<file path="src/rtl/bmp_loader_pkg.sv">
`default_nettype none
// +----------------------------------------------------------------------------+
// | Module  : bmp_loader_pkg                                                   |
// | Brief   : Shared types, error codes and BMP header offsets for bmp_loader. |
// | Revision: 1.0                                                              |
// +----------------------------------------------------------------------------+
package bmp_loader_pkg;

  typedef enum logic [2:0] {
    S_IDLE   = 3'd0,
    S_HEADER = 3'd1,
    S_PIXELS = 3'd2,
    S_DONE   = 3'd3,
    S_ERROR  = 3'd4
  } state_e;

  localparam logic [2:0] ERR_NONE  = 3'd0;
  localparam logic [2:0] ERR_SIG   = 3'd1;
  localparam logic [2:0] ERR_OFS   = 3'd2;
  localparam logic [2:0] ERR_BPP   = 3'd3;
  localparam logic [2:0] ERR_SIZE  = 3'd4;
  localparam logic [2:0] ERR_OVF   = 3'd5;
  localparam logic [2:0] ERR_TRUNC = 3'd6;

  // Byte offsets of the little-endian header fields inside the file
  localparam logic [24:0] HDR_SIG = 25'd0;
  localparam logic [24:0] HDR_OFS = 25'd10;
  localparam logic [24:0] HDR_WID = 25'd18;
  localparam logic [24:0] HDR_HGT = 25'd22;
  localparam logic [24:0] HDR_BPP = 25'd28;
  localparam logic [24:0] HDR_END = 25'd29;

  // Byte-lane enables {hi,lo} for a byte address: odd bytes go to the high lane
  function automatic logic [1:0] lane_enable(input logic lsb);
    return {lsb, ~lsb};
  endfunction

endpackage
`default_nettype wire

</file>
<file path="src/rtl/bmp_wr_fifo.sv">
`default_nettype none
// +----------------------------------------------------------------------------+
// | Module  : bmp_wr_fifo                                                      |
// | Brief   : Synchronous FIFO holding {relative address, byte} pixel writes.  |
// |           Push on a full FIFO is accepted only when a pop happens in the  |
// |           same cycle.                                                      |
// | Revision: 1.0                                                              |
// +----------------------------------------------------------------------------+
module bmp_wr_fifo #(
  parameter int DEPTH = 4,
  parameter int WIDTH = 32
) (
  input  logic             clk,
  input  logic             rst,
  input  logic             push_i,
  input  logic             pop_i,
  input  logic             flush_i,
  input  logic [WIDTH-1:0] wdata_i,
  output logic [WIDTH-1:0] rdata_o,
  output logic             full_o,
  output logic             empty_o
);

  localparam int AW = $clog2(DEPTH);
  localparam logic [AW:0] CNT_FULL = (AW+1)'(DEPTH);

  logic [WIDTH-1:0] mem_q [DEPTH];
  logic [AW-1:0]    wr_ptr_q;
  logic [AW-1:0]    rd_ptr_q;
  logic [AW:0]      count_q;
  logic             do_push;
  logic             do_pop;

  assign empty_o = (count_q == '0);
  assign full_o  = (count_q == CNT_FULL);
  assign rdata_o = mem_q[rd_ptr_q];
  assign do_pop  = pop_i && !empty_o;
  assign do_push = push_i && (!full_o || do_pop);

  // Storage array; no reset needed since occupancy is tracked by count_q
  always_ff @(posedge clk) begin
    if (do_push && !flush_i) begin
      mem_q[wr_ptr_q] <= wdata_i;
    end
  end

  // Pointer and occupancy bookkeeping; flush empties the queue at once
  always_ff @(posedge clk) begin
    if (rst || flush_i) begin
      wr_ptr_q <= '0;
      rd_ptr_q <= '0;
      count_q  <= '0;
    end else begin
      if (do_push) wr_ptr_q <= wr_ptr_q + 1'b1;
      if (do_pop)  rd_ptr_q <= rd_ptr_q + 1'b1;
      case ({do_push, do_pop})
        2'b10:   count_q <= count_q + 1'b1;
        2'b01:   count_q <= count_q - 1'b1;
        default: count_q <= count_q;
      endcase
    end
  end

endmodule
`default_nettype wire

</file>
<file path="src/rtl/bmp_loader.sv">
`default_nettype none
// +----------------------------------------------------------------------------+
// | Module  : bmp_loader                                                       |
// | Brief   : Parses a streamed 32bpp BMP, validates its header and turns its |
// |           pixel bytes into byte-lane SDRAM writes over a req/ack toggle    |
// |           handshake.                                                       |
// | Revision: 1.0                                                              |
// +----------------------------------------------------------------------------+
module bmp_loader
  import bmp_loader_pkg::*;
#(
  parameter int DEPTH      = 4,
  parameter int MAX_WIDTH  = 512,
  parameter int MAX_HEIGHT = 312,
  parameter int BPP_REQ    = 32
) (
  input  logic        clk_sys,
  input  logic        reset,
  input  logic        ioctl_download,
  input  logic        ioctl_wr,
  input  logic [24:0] ioctl_addr,
  input  logic [7:0]  ioctl_dout,
  output logic        port1_req,
  input  logic        port1_ack,
  output logic [22:0] port1_a,
  output logic [1:0]  port1_ds,
  output logic [15:0] port1_d,
  output logic        port1_we,
  output logic        bmp_loaded,
  output logic [2:0]  bmp_error,
  output logic [9:0]  bmp_width,
  output logic [8:0]  bmp_height
);

  localparam logic [31:0] MAX_W     = 32'(MAX_WIDTH);
  localparam logic [31:0] MAX_H     = 32'(MAX_HEIGHT);
  localparam logic [15:0] BPP_W     = 16'(BPP_REQ);
  localparam logic [24:0] PIX_LIMIT = 25'(MAX_WIDTH * MAX_HEIGHT * 4);

  // Input edge detection and one-stage byte capture
  logic        wr_q;
  logic        dl_q;
  logic        acc_q;
  logic [24:0] addr_q;
  logic [7:0]  byte_q;
  logic        accept;
  logic        dl_rise;
  logic        dl_fall;

  // Header fields
  logic [23:0] ofs_q;
  logic [31:0] width_q;
  logic [31:0] height_q;
  logic [7:0]  bpp_lo_q;

  // Control
  state_e      state_q;
  state_e      state_d;
  logic [2:0]  err_q;
  logic [2:0]  err_d;
  logic        push;
  logic        pop;
  logic        flush;
  logic        size_bad;
  logic [24:0] rel_full;
  logic        pix_hit;

  // Write FIFO
  logic [31:0] fifo_rdata;
  logic        fifo_full;
  logic        fifo_empty;

  // Drain side registers
  logic        req_q;
  logic [22:0] a_q;
  logic [1:0]  ds_q;
  logic [15:0] d_q;

  assign accept  = ioctl_wr && !wr_q && ioctl_download;
  assign dl_rise = ioctl_download && !dl_q;
  assign dl_fall = !ioctl_download && dl_q;

  // Latch strobe/download history and register each accepted byte for one cycle
  always_ff @(posedge clk_sys) begin
    if (reset) begin
      wr_q   <= 1'b0;
      dl_q   <= 1'b0;
      acc_q  <= 1'b0;
      addr_q <= '0;
      byte_q <= '0;
    end else begin
      wr_q  <= ioctl_wr;
      dl_q  <= ioctl_download;
      acc_q <= accept;
      if (accept) begin
        addr_q <= ioctl_addr;
        byte_q <= ioctl_dout;
      end
    end
  end

  // Capture the little-endian header fields as their bytes stream past
  always_ff @(posedge clk_sys) begin
    if (reset) begin
      ofs_q    <= '0;
      width_q  <= '0;
      height_q <= '0;
      bpp_lo_q <= '0;
    end else if (acc_q && state_q == S_HEADER) begin
      case (addr_q)
        HDR_OFS:          ofs_q[7:0]      <= byte_q;
        HDR_OFS + 25'd1:  ofs_q[15:8]     <= byte_q;
        HDR_OFS + 25'd2:  ofs_q[23:16]    <= byte_q;
        HDR_WID:          width_q[7:0]    <= byte_q;
        HDR_WID + 25'd1:  width_q[15:8]   <= byte_q;
        HDR_WID + 25'd2:  width_q[23:16]  <= byte_q;
        HDR_WID + 25'd3:  width_q[31:24]  <= byte_q;
        HDR_HGT:          height_q[7:0]   <= byte_q;
        HDR_HGT + 25'd1:  height_q[15:8]  <= byte_q;
        HDR_HGT + 25'd2:  height_q[23:16] <= byte_q;
        HDR_HGT + 25'd3:  height_q[31:24] <= byte_q;
        HDR_BPP:          bpp_lo_q        <= byte_q;
        default: ;
      endcase
    end
  end

  // Unsigned compares also reject negative (top-down) heights
  assign size_bad = (width_q == '0) || (width_q > MAX_W) ||
                    (height_q == '0) || (height_q > MAX_H);
  assign rel_full = addr_q - {1'b0, ofs_q};
  assign pix_hit  = (addr_q >= {1'b0, ofs_q}) && (rel_full < PIX_LIMIT);

  // Flush on a new download and continuously while parked in ERROR
  assign flush = dl_rise || (state_q == S_ERROR);
  assign pop   = (req_q == port1_ack) && !fifo_empty && !flush;

  // State and error-code registers
  always_ff @(posedge clk_sys) begin
    if (reset) begin
      state_q <= S_IDLE;
      err_q   <= ERR_NONE;
    end else begin
      state_q <= state_d;
      err_q   <= err_d;
    end
  end

  // Next-state: header validation, pixel routing, download start/end handling
  always_comb begin
    state_d = state_q;
    err_d   = err_q;
    push    = 1'b0;
    case (state_q)
      S_HEADER: begin
        if (acc_q) begin
          if ((addr_q == HDR_SIG && byte_q != 8'h42) ||
              (addr_q == HDR_SIG + 25'd1 && byte_q != 8'h4D)) begin
            state_d = S_ERROR;
            err_d   = ERR_SIG;
          end else if (addr_q == HDR_OFS + 25'd3 &&
                       (byte_q != 8'h00 || ofs_q < 24'd30)) begin
            state_d = S_ERROR;
            err_d   = ERR_OFS;
          end else if (addr_q == HDR_END) begin
            if ({byte_q, bpp_lo_q} != BPP_W) begin
              state_d = S_ERROR;
              err_d   = ERR_BPP;
            end else if (size_bad) begin
              state_d = S_ERROR;
              err_d   = ERR_SIZE;
            end else begin
              state_d = S_PIXELS;
            end
          end
        end
        // A byte accepted just before the fall is still processed first
        if (dl_fall) begin
          if (state_d == S_HEADER) begin
            state_d = S_ERROR;
            err_d   = ERR_TRUNC;
          end else if (state_d == S_PIXELS) begin
            state_d = S_DONE;
          end
        end
      end
      S_PIXELS: begin
        if (acc_q && pix_hit) begin
          if (fifo_full && !pop) begin
            state_d = S_ERROR;
            err_d   = ERR_OVF;
          end else begin
            push = 1'b1;
          end
        end
        if (dl_fall && state_d == S_PIXELS) begin
          state_d = S_DONE;
        end
      end
      default: ;
    endcase
    if (dl_rise) begin
      state_d = S_HEADER;
      err_d   = ERR_NONE;
      push    = 1'b0;
    end
  end

  bmp_wr_fifo #(
    .DEPTH (DEPTH),
    .WIDTH (32)
  ) u_fifo (
    .clk     (clk_sys),
    .rst     (reset),
    .push_i  (push),
    .pop_i   (pop),
    .flush_i (flush),
    .wdata_i ({rel_full[23:0], byte_q}),
    .rdata_o (fifo_rdata),
    .full_o  (fifo_full),
    .empty_o (fifo_empty)
  );

  // Issue one SDRAM write per pop; req follows ack on reset so nothing is pending
  always_ff @(posedge clk_sys) begin
    if (reset) begin
      req_q <= port1_ack;
      a_q   <= '0;
      ds_q  <= '0;
      d_q   <= '0;
    end else if (pop) begin
      req_q <= ~req_q;
      a_q   <= fifo_rdata[31:9];
      ds_q  <= lane_enable(fifo_rdata[8]);
      d_q   <= {fifo_rdata[7:0], fifo_rdata[7:0]};
    end
  end

  assign port1_req  = req_q;
  assign port1_a    = a_q;
  assign port1_ds   = ds_q;
  assign port1_d    = d_q;
  assign port1_we   = (state_q == S_PIXELS) || !fifo_empty;
  assign bmp_loaded = (state_q == S_DONE);
  assign bmp_error  = err_q;
  assign bmp_width  = width_q[9:0];
  assign bmp_height = height_q[8:0];

endmodule
`default_nettype wire

</file>
<file path="config.mk">
export PLATFORM = ihp-sg13g2
export DESIGN_NAME = bmp_loader
export DESIGN_NICKNAME = d
export VERILOG_FILES = /design/src/rtl/bmp_loader_pkg.sv /design/src/rtl/bmp_wr_fifo.sv /design/src/rtl/bmp_loader.sv
export SDC_FILE = /design/constraint.sdc
export NUM_CORES = 1
export LEC_CHECK = 0
export BUFFER_PORTS_ARGS = -buffer_cell sg13g2_buf_4
export CAP_MARGIN = 30
export CORE_ASPECT_RATIO = 1.2
export CORE_MARGIN = 20
export CORE_UTILIZATION = 40
export DETAILED_ROUTE_END_ITERATION = 16
export SLEW_MARGIN = 20
export SYNTH_ARGS = -nofsm -noshare
export SYNTH_HDL_FRONTEND = slang
export SYNTH_HIERARCHICAL = 1
export SYNTH_SLANG_ARGS = --single-unit
</file>
<file path="constraint.sdc">
create_clock -name clk_sys -period 3.45 [get_ports clk_sys]
set_input_delay 0.8625 -clock clk_sys [delete_from_list [all_inputs] [get_ports clk_sys]]
set_output_delay 0.8625 -clock clk_sys [all_outputs]
set_load 0.02 [all_outputs]
</file>
# == Yosys cells after proc, flatten, opt, wreduce, memory -nomap -nowiden ==
# Memory sizes are Yosys's and may differ from the RTL's. A register that Yosys moved wholly into a read port is not among the register bits.
# Index checks and enable logic that the tools add are counted.
# word_totals
reg_bits,187
latch_bits,0
ramBits,128
romBits,0
inputBits,38
out_inout_bits,66
elab_cells,165
mem_count,1
# op_classes
n_addsub,5
multipliers,0
div_mod_pow,0
magnitude_cmp,5
eq_ne,31
shifts,0
n_mux,38
n_bitwise,2
reduce_logical,56
# mem_list
memory,words,width,rd,rd_clocked_by_memory_dff,wr,line,rtl
u_fifo.mem_q,4,32,1,1,1,bmp_wr_fifo.sv:27,logic [WIDTH-1:0] mem_q [DEPTH];
# ops
op,count
== test 25 x 5 -> 1 bit (second input constant),10
== test 25 x 4 -> 1 bit (second input constant),4
2-to-1 mux 3 bit,24
logical NOT 32 bit,2
greater-than comparator 32 x 10 -> 1 bit (second input constant),1
greater-than comparator 32 x 9 -> 1 bit (second input constant),1
== test 25 x 1 -> 1 bit (second input constant),1
greater-or-equal comparator 25 x 24 -> 1 bit,1
logical NOT 25 bit,1
less-than comparator 25 x 20 -> 1 bit (second input constant),1
subtractor 25 x 24 -> 25 bit,1
less-than comparator 24 x 5 -> 1 bit (second input constant),1
AND reduction 2 bit,12
case mux 3 bit (2 select lines),3
logical AND 1 bit,17
inequality test 16 x 6 -> 1 bit (second input constant),1
inequality test 8 x 7 -> 1 bit (second input constant),2
== test 3 x 2 -> 1 bit (second input constant),4
logical OR 1 bit,9
2-to-1 mux 1 bit,9
nonzero test 8 bit,1
logical NOT 1 bit,7
== test 3 x 1 -> 1 bit (second input constant),2
== test 3 bit (second input constant),2
other kinds (14),20

# == Depth between registers and ports, before layout ==
# Gate-level depths: netlist of the first run.
# depth
ltp_word,17
mapped_depth,21
depth_no_buf,16

# == Modules after synthesis ==
# Netlist of the first run, hierarchy kept.
# modules_own_cells
module,instances,cells_each,area_per_inst_um2,seq_area_each_um2
bmp_loader,1,1205,17441.6,8426.1
bmp_wr_fifo,1,375,11151.3,6711.5

# == Worst setup path before layout of the first run ==
# OpenSTA, ideal clock, no wires.
# synth_path
path_kind,register to register
from,register addr_q[4]
to,memory u_fifo.mem_q[0][29]
setup_ns,0.123
arrival_ns,2.759
required_time_ns,3.327
slack_ns,0.568
stages_incl_launch_ff,20
path_buffers,5
synth_period_minus_slack_ns,2.882
path_cell_list,dfrbpq_1 > buf_16 > nor2b_2 > nor4_1 > a22oi_1 > and3_1 > buf_4 > a221oi_1 > buf_4 > a21oi_2 > a221oi_1 > xnor2_1 > nor4_2 > nand3_1 > nor4_1 > buf_2 > o21ai_1 > nor4_2 > buf_8 > mux2_1
# synth_via
elab_chain_len,11
word_cells_on_any_way,12
cone_classes,add/sub: 1; order compare: 2; mux: 5; reduce/logical: 4
# synth_lines
element,line,rtl
start: declaration,bmp_loader.sv:44,logic [24:0] addr_q;
start signal: assignment,bmp_loader.sv:96,addr_q <= ioctl_addr;
subtractor 25 x 24 -> 25 bit,bmp_loader.sv:131,"assign rel_full = addr_q - {1'b0, ofs_q};"
via rel_full[23],bmp_loader.sv:65,logic [24:0] rel_full;
less-than comparator 25 x 20 -> 1 bit,bmp_loader.sv:132,"assign pix_hit = (addr_q >= {1'b0, ofs_q}) && (rel_full < PIX_LIMIT);"
logical AND 1 bit,bmp_loader.sv:132,
logical AND 1 bit,bmp_loader.sv:188,if (acc_q && pix_hit) begin
2-to-1 mux 1 bit,bmp_loader.sv:188,
2-to-1 mux 1 bit,bmp_loader.sv:154,case (state_q)
2-to-1 mux 1 bit,bmp_loader.sv:202,if (dl_rise) begin
via push,bmp_loader.sv:61,logic push;
logical AND 1 bit,bmp_wr_fifo.sv:38,assign do_push = push_i && (!full_o || do_pop);
logical AND 1 bit,bmp_wr_fifo.sv:42,if (do_push && !flush_i) begin
2-to-1 mux 1 bit,bmp_wr_fifo.sv:42,
2-to-1 mux 1 bit (implied by the code),bmp_wr_fifo.sv:43,mem_q[wr_ptr_q] <= wdata_i;
end: declaration,bmp_wr_fifo.sv:27,
# The timed path passes the listed nets, and every way through them passes these cells.

# == Worst setup path after layout of the first run ==
# layout_path
from,register ofs_q[6]
to,memory u_fifo.mem_q[1][8]
# layout_via
elab_chain_len,11
word_cells_on_any_way,12
cone_classes,add/sub: 1; order compare: 2; mux: 5; reduce/logical: 4
# layout_lines
element,line,rtl
start: declaration,bmp_loader.sv:51,logic [23:0] ofs_q;
start signal: assignment,bmp_loader.sv:111,HDR_OFS: ofs_q[7:0] <= byte_q;
subtractor 25 x 24 -> 25 bit,bmp_loader.sv:131,
via rel_full[23],bmp_loader.sv:65,
less-than comparator 25 x 20 -> 1 bit,bmp_loader.sv:132,
logical AND 1 bit,bmp_loader.sv:132,
logical AND 1 bit,bmp_loader.sv:188,
2-to-1 mux 1 bit,bmp_loader.sv:188,
2-to-1 mux 1 bit,bmp_loader.sv:154,
2-to-1 mux 1 bit,bmp_loader.sv:202,
via push,bmp_loader.sv:61,
logical AND 1 bit,bmp_wr_fifo.sv:38,
logical AND 1 bit,bmp_wr_fifo.sv:42,
2-to-1 mux 1 bit,bmp_wr_fifo.sv:42,
2-to-1 mux 1 bit (implied by the code),bmp_wr_fifo.sv:43,
# The timed path passes the listed nets, and every way through them passes these cells.

==> qor.csv, run 1 <==
stage,metric,value,unit
run_status,status,finished clean,
sta,worst slew pin tran,0.746,ns
placement,Final HPWL DP,43100,um
run,max-cap viol count,0,
sta,FMAX,316,MHz
yosys,"top cells by area, synth","dfrbpq_1 53%, nand2_1 8.8%, mux2_1 8.0%, a21oi_1 5.9%, mux4_1 4.3%",
detailed_routing,DRT Pass-1 Iters,6,
global_route,antenna violations before repair,0,
yosys,Ys Warns,4,
sta,fin crit period,3.17,ns
setup_path,slowest CP cell,dfrbpq_1,
sta,setup tns final,0,ns
setup_path,CP max stage delay,0.23,ns
cts,Setup Buffers After CTS,0,
cts,Worst-Skew Late Latency,0.27,ns
sta,headroom to the max-slew limit,70.2,%
detailed_routing,DR DRC count,0,
detailed_routing,final antenna-violating net count,0,
global_route,GRT Resource Usage Total,7.62,%
setup_path,"most used cell, CP",buf_1,
detailed_routing,drt via density,5.81,
cts,CTS sink cnt,309,
global_route,largest net degree at the start of global routing,9,
yosys,register area share after synthesis,52.9,%
sta,fin crit share,91.8,%
setup_path,critical-path cell list,nand2b_1 -> nor2_1 -> o21ai_1 -> a22oi_1 -> a221oi_1 -> buf_1 -> a21oi_2 -> a221oi_1 -> xnor2_1 -> nor4_2 -> nand3_1 -> nor4_2 -> nor2b_1 -> nand4_1 -> buf_1 -> buf_1 -> mux2_1,
setup_path,Crit path max-delay family,simple AND/OR/NAND/NOR gates,
sta,RSZ-0062 raised after global routing,no,
placement,IO buf count,103,
layout,Layout Nets,2046,
cts,clk buf depth,3,
sta,Slew Limit Fails,0,
setup_path,worst setup path category,flip-flop to flip-flop,
setup_path,Crit Path Max Fanout,6,
global_route,first-pass GRT wire length,84900,um
sta,final-report hold violation count,0,
sta,Worst Skew,0.00660,ns
floorplanning,area of the core,70100,sq um
setup_path,CP Launch Type,flip-flop,
global_route,grt ovf,0,
floorplanning,Die Ht,333,um
cts,TritonCTS clock tree,built,
setup_path,crit path DAT,3.31,ns
layout,diode count,0,
cts,CTS buffer count,48,
floorplanning,cell row count,76,
power_and_ir_drop,Lkg Pwr,2.44,uW
sta,max-fanout violation count,0,
floorplanning,chip width,284,um
power_and_ir_drop,maximum VDD drop,4280,uV
detailed_routing,DRT iter0 DRCs,552,
yosys,post-synthesis cell area,28600,sq um
cts,Post-CTS Hold Fix Bufs,0,
layout,Area Overhead vs Synth,19.0,%
setup_path,Crit path buffers/inverters,3,
yosys,post-synthesis instance total,1580,
setup_path,CP Capture Type,flip-flop,
yosys,number of synthesized register bits,309,
global_route,vias in the first global route,12200,
floorplanning,die area,94600,sq um
placement,final RePlAce weighted congestion,0.500,
setup_path,WP data required,3.59,ns
cts,clk slew on worst S/H paths,0.03,ns
cts,Clock Tree Root,buf_16,
yosys,synthesized area per cell,18.1,sq um
detailed_routing,DR vias,11700,
power_and_ir_drop,Final Power,8390,uW
floorplanning,tap cells,0,
yosys,Netlist cell types,39,
yosys,Most used DFF post-synth,dfrbpq_1,
cts,H-tree depth,3,
yosys,post-synth top area share,52.9,%
hold_path,hold crit path type,flip-flop to flip-flop,
sta,# setup viols final,0,
power_and_ir_drop,PD cells,247,nW/um^2
yosys,largest area contributor in the netlist,dfrbpq_1,
detailed_routing,drt wl/cell,27.6,um
floorplanning,Top Ports,104,
detailed_routing,routed wire length,55400,um
layout,share of cells above drive strength 1,9.06,%
floorplanning,Initial Utilization,40.8,%
-- sequential cells by signal, summed over array words and instances, names as in the netlist, 2 cells and up, named ones only --
signal and cells:
height_q 32, u_fifo/rd_ptr_q 2, port1_a 23, u_fifo/count_q 3, u_fifo/wr_ptr_q 2, state_q 3, bmp_error 3, port1_d 8
bpp_lo_q 8, ofs_q 24, port1_ds 2, width_q 32, addr_q 25, u_fifo/mem_q 128, byte_q 8
-- per-stage QoR --
stage / cell area (sq um) / instances / hold WS (ns) / util, % / worst slack [ns]
4_1_cts: 34000 / 2008 / 0.294 / 48.5 / 0.260
3_3_place_gp: 31800 / 1958 / 0.282 / 45.3 / 0.356
2_1_floorplan: 30800 / 1887 / 0.273 / - / 0.568
6_report: 34000 / 2008 / 0.291 / 48.6 / 0.283
5_1_grt: 34000 / 2008 / 0.310 / 48.6 / 0.0195
3_5_place_dp: 31800 / 1958 / 0.287 / 45.3 / 0.262
-- path summary, 6_finish.rpt --
check | startpoint | end | slack, ns | cells past startpoint
setup / recovery | ofs_q[6] | u_fifo/mem_q[1][8] | 0.28 | 17
hold / removal | height_q[28] | height_q[28] | 0.29 | 2
setup reg to reg | ofs_q[6] | u_fifo/mem_q[1][8] | 0.28 | 17
hold reg to reg | height_q[28] | height_q[28] | 0.29 | 2
-- cell type report --
| type | instances | area, sq um |
|---|---|---|
| Fill cell | 3997 | 36000 |
| Sequential cell | 309 | 15100 |
| Multi-Input combinational cell | 1074 | 11800 |
| Timing Repair Buffer | 225 | 2410 |
| Clock buffer | 50 | 2250 |
| Tie cell | 309 | 2240 |
| Inverter | 41 | 223 |
-- synthesized netlist by cell type, drive strengths merged (24+ instances only) --
master	instances
dfrbpq	309
nand2	347
nor2	53
o21ai	30
inv	41
mux2	128
mux4	32
a21oi	189
nor2b	30
buf	154
xnor2	24
nor4	36
nand2b	49
-- power breakdown --
part,total [uW],switching (uW),internal [uW]
clock network,3150,1070,2090
registers,4900,21.7,4880
logic,331,223,107
-- cell families after synthesis --
family	after synthesis	share of synthesized area, %
muxes	160	12.4
DFF	309	52.9
and+or+nand+nor	621	18.1
buffers and inverters	195	5.91
xor gates and xnor gates	44	2.23
AOI/OAI and AO/OA	249	8.39
other	2	0.0508
-- routing by layer --
metal	track usage, %	wire length, um
Metal5	0	0
Metal4	0.145	1350
Metal3	11.8	23700
Metal2	19.3	30400
-- worst min-delay path, delay by kind of cell (launching register included) --
family          cells  cell delay, ns
compound gates      1            0.05
flops               1            0.17
simple gates        1            0.03
-- cell usage in the layout (no fill, tap or decap), types with 5 or more instances in the layout --
cell type  count
nand2_1      346
dfrbpq_1     309
tiehi        309
a21oi_1      187
mux2_1       126
buf_1        111
buf_4        105
nor2_1        53
buf_16        49
nand2b_1      48
inv_1         41
mux4_1        32
nor4_1        31
o21ai_1       30
nor2b_1       25
xnor2_1       24
nor3_1        21
xor2_1        20
and2_1        19
nand3_1       17
a221oi_1      16
nand4_1       16
a21o_1         9
or2_1          9
buf_2          9
nand3b_1       8
nor2b_2        5
a22oi_1        5
and4_1         5
nor4_2         5
-- timing repair --
action,4_1_cts,5_1_grt
hold endpoints to repair,0,0
setup endpoints to repair,0,61
gates resized for setup,0,2
No activity file was read; power rests on OpenSTA's default activity.
==> inputs of run 2 (changes only) <==
clock period = 3.5 ns   (was 3.45 ns; I/O delays follow)
==> run 2 against run 1 <==
Net effect: maximum frequency down 0.55%; worst hold slack better by 0.0019 ns; worst setup slack better by 0.033 ns; sequential power down 1%; clock power about the same; wire length down 0.81%; core utilization down 0.091 points.
==> qor.csv, run 2 (synthesis results as in run 1) <==
stage,metric,value,unit
cts,TritonCTS clock tree,built,
layout,register with the most flip-flops,u_fifo/mem_q,
layout,share of cells above drive strength 1,8.94,%
layout,Area Overhead vs Synth,18.8,%
placement,pre-CTS setup slack,0.260,ns
global_route,routing usage on Metal2,19.2,%
detailed_routing,routed wire length,55000,um
sta,fin crit share,91.0,%
cts,Setup Buffers After CTS,0,
setup_path,critical-path cell list,nor2b_2 -> nor4_1 -> a221oi_1 -> and3_1 -> a221oi_1 -> buf_1 -> a21oi_2 -> a221oi_1 -> xnor2_1 -> nor4_2 -> nand3_1 -> nor4_1 -> nor2b_1 -> nand4_1 -> buf_2 -> buf_1 -> mux2_1,
setup_path,WP data required,3.65,ns
floorplanning,Initial Utilization,40.8,%
setup_path,CP Launch Type,flip-flop,
global_route,vias in the first global route,12200,
hold_path,hold crit path type,flip-flop to flip-flop,
detailed_routing,final antenna-violating net count,0,
floorplanning,Top Ports,104,
layout,# fillers,3978,
power_and_ir_drop,Final Power,8270,uW
sta,Worst Skew,0.0106,ns
cts,H-tree depth,3,
setup_path,Crit Path Max Fanout,8,
floorplanning,chip width,284,um
layout,diode count,0,
detailed_routing,drt via density,5.79,
cts,Post-CTS Hold Fix Bufs,0,
layout,Largest register FFs,128,
setup_path,"most used cell, CP",a221oi_1,
cts,clk buf depth,3,
global_route,Metal3 GRT Util,11.7,%
sta,Slew Limit Fails,0,
layout,Final Instance Area,34000,sq um
setup_path,crit path DAT,3.33,ns
cts,Clock Tree Root,buf_16,
sta,max-fanout violation count,0,
sta,setup tns final,0,ns
sta,worst slew pin tran,0.684,ns
global_route,GRT Resource Usage Total,7.57,%
power_and_ir_drop,PD cells,243,nW/um^2
sta,RSZ-0062 raised after global routing,no,
sta,fin crit period,3.18,ns
placement,Final HPWL DP,43100,um
layout,"leading cell type in the layout, fill and taps excluded",nand2_1,
setup_path,slowest CP cell,a221oi_1,
placement,IO buf count,103,
setup_path,CP Capture Type,flip-flop,
cts,CTS sink cnt,309,
sta,final-report hold violation count,0,
sta,# setup viols final,0,
layout,Layout Nets,2040,
power_and_ir_drop,Lkg Pwr,2.44,uW
floorplanning,tap cells,0,
cts,CTS buffer count,48,
global_route,GR Util Metal4,0.158,%
detailed_routing,DRT iter0 DRCs,525,
global_route,antenna violations before repair,0,
run_status,status,finished clean,
floorplanning,Die Ht,333,um
global_route,first-pass GRT wire length,84600,um
sta,FMAX,314,MHz
floorplanning,die area,94600,sq um
cts,clk slew on worst S/H paths,0.02,ns
cts,post-CTS resize count,0,
layout,highest-count cells in the layout ignoring fill and taps,"346 x nand2_1, 309 x dfrbpq_1, 309 x tiehi",
sta,final setup margin,0.315,ns
global_route,grt ovf,0,
placement,placed cell area,31700,sq um
global_route,GRT busiest layer,Metal2,
detailed_routing,DR vias,11600,
setup_path,CP max stage delay,0.23,ns
setup_path,worst setup path category,flip-flop to flip-flop,
floorplanning,area of the core,70100,sq um
global_route,largest net degree at the start of global routing,9,
run,max-cap viol count,0,
placement,final RePlAce weighted congestion,0.499,
cts,Worst-Skew Late Latency,0.27,ns
sta,headroom to the max-slew limit,72.7,%
power_and_ir_drop,maximum VDD drop,3640,uV
detailed_routing,DR DRC count,0,
layout,Regs by FF count,"u_fifo/mem_q: 128 flops, height_q: 32 flops, width_q: 32 flops",
floorplanning,cell row count,76,
detailed_routing,DRT Pass-1 Iters,4,
detailed_routing,drt wl/cell,27.5,um
[run 2: cell count changes in the layout (fill, tap and decap cells not counted)]
cell	change
buf_1	-4
buf_4	-1
buf_2	-1
nor4_2	-1
nor4_1	+1
[run 2: metal layers]
layer / vias to the layer above / wire, um
Metal1: 6163 / -
Metal2: 5194 / 29900
Metal5: - / 34
Metal4: 8 / 1510
Metal3: 218 / 23500
[run 2: stage by stage]
stage / instances / hold WS (ns) / utilization, %
3_3_place_gp: 1952 / 0.284 / 45.3
3_5_place_dp: 1952 / 0.288 / 45.3
6_report: 2002 / 0.293 / 48.5
4_1_cts: 2002 / 0.294 / 48.5
5_1_grt: 2002 / 0.312 / 48.5
2_1_floorplan: 1887 / 0.273 / -
[run 2: power by group]
group | internal (uW) | total (uW) | switching [uW]
registers | 4810 | 4830 | 20.5
clock network | 2060 | 3120 | 1060
logic | 105 | 322 | 216
total | 6970 | 8270 | 1290
[run 2: final timing paths]
kind               start                  end  slack, ns  cells after the start
max            addr_q[5]  u_fifo/mem_q[1][17]       0.32                     17
min          width_q[13]          width_q[13]       0.29                      2
max reg2reg    addr_q[5]  u_fifo/mem_q[1][17]       0.32                     17
min reg2reg  width_q[13]          width_q[13]       0.29                      2
[run 2: critical path, delay by kind of cell, from the launching register on]
kind | cells | cell delay (ns)
and+or+nand+nor | 8 | 1.32
AOI/OAI and AO/OA | 4 | 0.64
DFF | 1 | 0.21
xor gates and xnor gates | 1 | 0.16
muxes | 1 | 0.18
buffers and inverters | 3 | 0.57
[run 2: area by class of cell]
type	count	area (sq um)	share of cell area, %
Timing Repair Buffer	219	2360	6.95
Multi-Input combinational cell	1074	11800	34.6
Sequential cell	309	15100	44.6
Inverter	41	223	0.657
Clock buffer	50	2250	6.61
Tie cell	309	2240	6.60
==> inputs of run 3 (changes only) <==
REMOVE_ABC_BUFFERS = 1   (was default)
==> run 3 against run 2 <==
Net effect: largest cell class unchanged; clock skew shrank 0.0031 ns; count of clock-buffer cells in the layout is the same; core utilization is essentially flat; critical endpoint is now u_fifo/mem_q[3][5]; maximum frequency is essentially flat; highest routed layer is now Metal4; critical path type unchanged; worst setup slack is essentially flat; largest power group unchanged; sequential share of layout area is essentially flat; wire length grew 0.69%; flip-flop and latch count is the same.
==> qor.csv, run 3 (synthesis results as in run 1) <==
stage,metric,value,unit
hold_path,hold_sp,width_q[28],
setup_path,flop-to-flop setup slack,0.31,ns
global_route,vias in the first global route,12000,
detailed_routing,Metal4 routed WL,1620,um
layout,share of cells above drive strength 1,9.10,%
placement,placed cell count,1948,
layout,highest-count cells in the layout ignoring fill and taps,"346 x nand2_1, 309 x dfrbpq_1, 309 x tiehi",
sta,# setup viols final,0,
detailed_routing,drt via density,5.78,
floorplanning,chip width,284,um
cts,Clock Tree Root,buf_16,
power_and_ir_drop,maximum VDD drop,14500,uV
power_and_ir_drop,net switching power,1290,uW
detailed_routing,Metal2 wire length,30600,um
global_route,GRT Resource Usage Total,7.65,%
setup_path,crit path DAT,3.33,ns
sta,worst slew pin tran,0.636,ns
floorplanning,Initial Utilization,40.8,%
sta,headroom to the max-slew limit,74.6,%
placement,placed cell area,31700,sq um
setup_path,CP endpoint,u_fifo/mem_q[3][5],
setup_path,CP Launch Type,flip-flop,
floorplanning,cell row count,76,
sta,FMAX,314,MHz
placement,final RePlAce weighted congestion,0.502,
layout,# fillers,4005,
detailed_routing,drt wl/cell,27.7,um
power_and_ir_drop,Lkg Pwr,2.44,uW
power_and_ir_drop,share of total power in the clock network,37.6,%
sta,RSZ-0062 raised after global routing,no,
global_route,first-pass GRT wire length,85100,um
power_and_ir_drop,Internal,6970,uW
cts,CTS buffer count,48,
run,max-cap viol count,0,
sta,final-report hold violation count,0,
cts,Worst-Skew Late Latency,0.27,ns
setup_path,worst setup path category,flip-flop to flip-flop,
detailed_routing,DR WL Metal3,23100,um
layout,Largest register FFs,128,
setup_path,WP data required,3.64,ns
cts,Setup Buffers After CTS,0,
hold_path,worst hold path depth,2,
setup_path,RR Endpoint,u_fifo/mem_q[3][5],
cts,clk slew on worst S/H paths,0.02,ns
sta,fin crit share,91.0,%
layout,Area Overhead vs Synth,18.8,%
cts,clk buf depth,3,
layout,"leading cell type in the layout, fill and taps excluded",nand2_1,
power_and_ir_drop,PD cells,243,nW/um^2
sta,fin crit period,3.19,ns
detailed_routing,Top Layer Used,Metal4,
setup_path,CP max stage delay,0.28,ns
layout,Finished Layout Cells,2001,
setup_path,critical-path cell list,nor2b_1 -> a221oi_1 -> or4_1 -> a22oi_1 -> a21o_1 -> a221oi_1 -> nor2_1 -> a21o_1 -> xnor2_1 -> o21ai_1 -> nand3_1 -> nor4_1 -> nor2b_1 -> nand4_1 -> buf_1 -> buf_1 -> mux2_1,
floorplanning,Die Ht,333,um
layout,Regs by FF count,"u_fifo/mem_q: 128 flops, height_q: 32 flops, width_q: 32 flops",
power_and_ir_drop,Comb pwr share,3.9,%
layout,diode count,0,
floorplanning,Top Ports,104,
detailed_routing,DRT iter0 DRCs,649,
setup_path,Critical path origin,addr_q[6],
layout,Final Instance Area,34000,sq um
setup_path,cells on worst reg2reg path,17,
floorplanning,tap cells,0,
sta,Worst Skew,0.00745,ns
setup_path,CP Capture Type,flip-flop,
cts,CTS sink cnt,309,
power_and_ir_drop,Net Sw Frac,15.6,%
global_route,largest net degree at the start of global routing,9,
cts,H-tree depth,3,
power_and_ir_drop,sequential share of power,58.4,%
sta,Slew Limit Fails,0,
global_route,grt ovf,0,
setup_path,Crit Path Max Fanout,8,
detailed_routing,DR DRC count,0,
placement,Final HPWL DP,43800,um
hold_path,hold crit path type,flip-flop to flip-flop,
layout,Layout Nets,2039,
cts,TritonCTS clock tree,built,
detailed_routing,final antenna-violating net count,0,
cts,post-CTS resize count,0,
detailed_routing,DR vias,11600,
layout,register with the most flip-flops,u_fifo/mem_q,
floorplanning,area of the core,70100,sq um
sta,final setup margin,0.315,ns
detailed_routing,routed wire length,55300,um
setup_path,r2r startpoint,addr_q[6],
global_route,antenna violations before repair,0,
setup_path,slowest CP cell,o21ai_1,
run_status,status,finished clean,
cts,Post-CTS Hold Fix Bufs,0,
floorplanning,die area,94600,sq um
sta,max-fanout violation count,0,
placement,pre-CTS setup slack,0.161,ns
placement,IO buf count,103,
detailed_routing,DRT Pass-1 Iters,5,
[run 3: cell types whose count changed in the layout (fill, tap and decap cells not counted)]
cell,delta
buf_2,+2
buf_4,+1
buf_1,-4
[run 3: cell type report]
type | count | area [sq um] | area share, %
inverter | 41 | 223 | 0.657
timing repair buffer | 218 | 2360 | 6.96
clock buffer | 50 | 2250 | 6.61
sequential | 309 | 15100 | 44.6
multi-input combinational | 1074 | 11800 | 34.6
tie | 309 | 2240 | 6.60
[run 3: worst min path at each step]
stage | endpoint | slack [ns]
floorplan | bpp_lo_q[4] | 0.27
global placement | width_q[16] | 0.28
detailed placement | width_q[14] | 0.29
CTS | width_q[14] | 0.29
global route | width_q[10] | 0.31
finish | width_q[28] | 0.29
[run 3: stage by stage]
| step | total power (uW) | hold WS, ns | setup TNS (ns) | utilization [%] |
|---|---|---|---|---|
| floorplan | 5050 | 0.266 | -112.24 | - |
| global placement | 5180 | 0.283 | 0 | 45.2 |
| detailed placement | 5190 | 0.287 | 0 | 45.2 |
| CTS | 8290 | 0.294 | 0 | 48.4 |
| global route | 8460 | 0.313 | 0 | 48.5 |
| finish | 8270 | 0.295 | 0 | 48.5 |
[run 3: power by group through the flow]
stage                     clock, uW  combinational (uW)  sequential (uW)
after floorplan                   0                 178             4870
after global placement            0                 315             4870
after detailed placement          0                 319             4870
after CTS                      3140                 320             4830
after global routing           3260                 366             4830
final                          3110                 325             4830
[run 3: routing by layer]
layer   vias to the layer above  global-route usage (%)
Metal1                     6149                       -
Metal5                        -                       0
Metal4                        0                   0.235
Metal2                     5187                    19.6
Metal3                      234                    11.6
[run 3: critical path: cells and delay by family, from the launching register on]
| kind | cells | cell delay [ns] |
|---|---|---|
| xor gates and xnor gates | 1 | 0.19 |
| buffers and inverters | 2 | 0.37 |
| DFF | 1 | 0.25 |
| muxes | 1 | 0.19 |
| and+or+nand+nor | 7 | 1.17 |
| AOI/OAI and AO/OA | 6 | 0.89 |
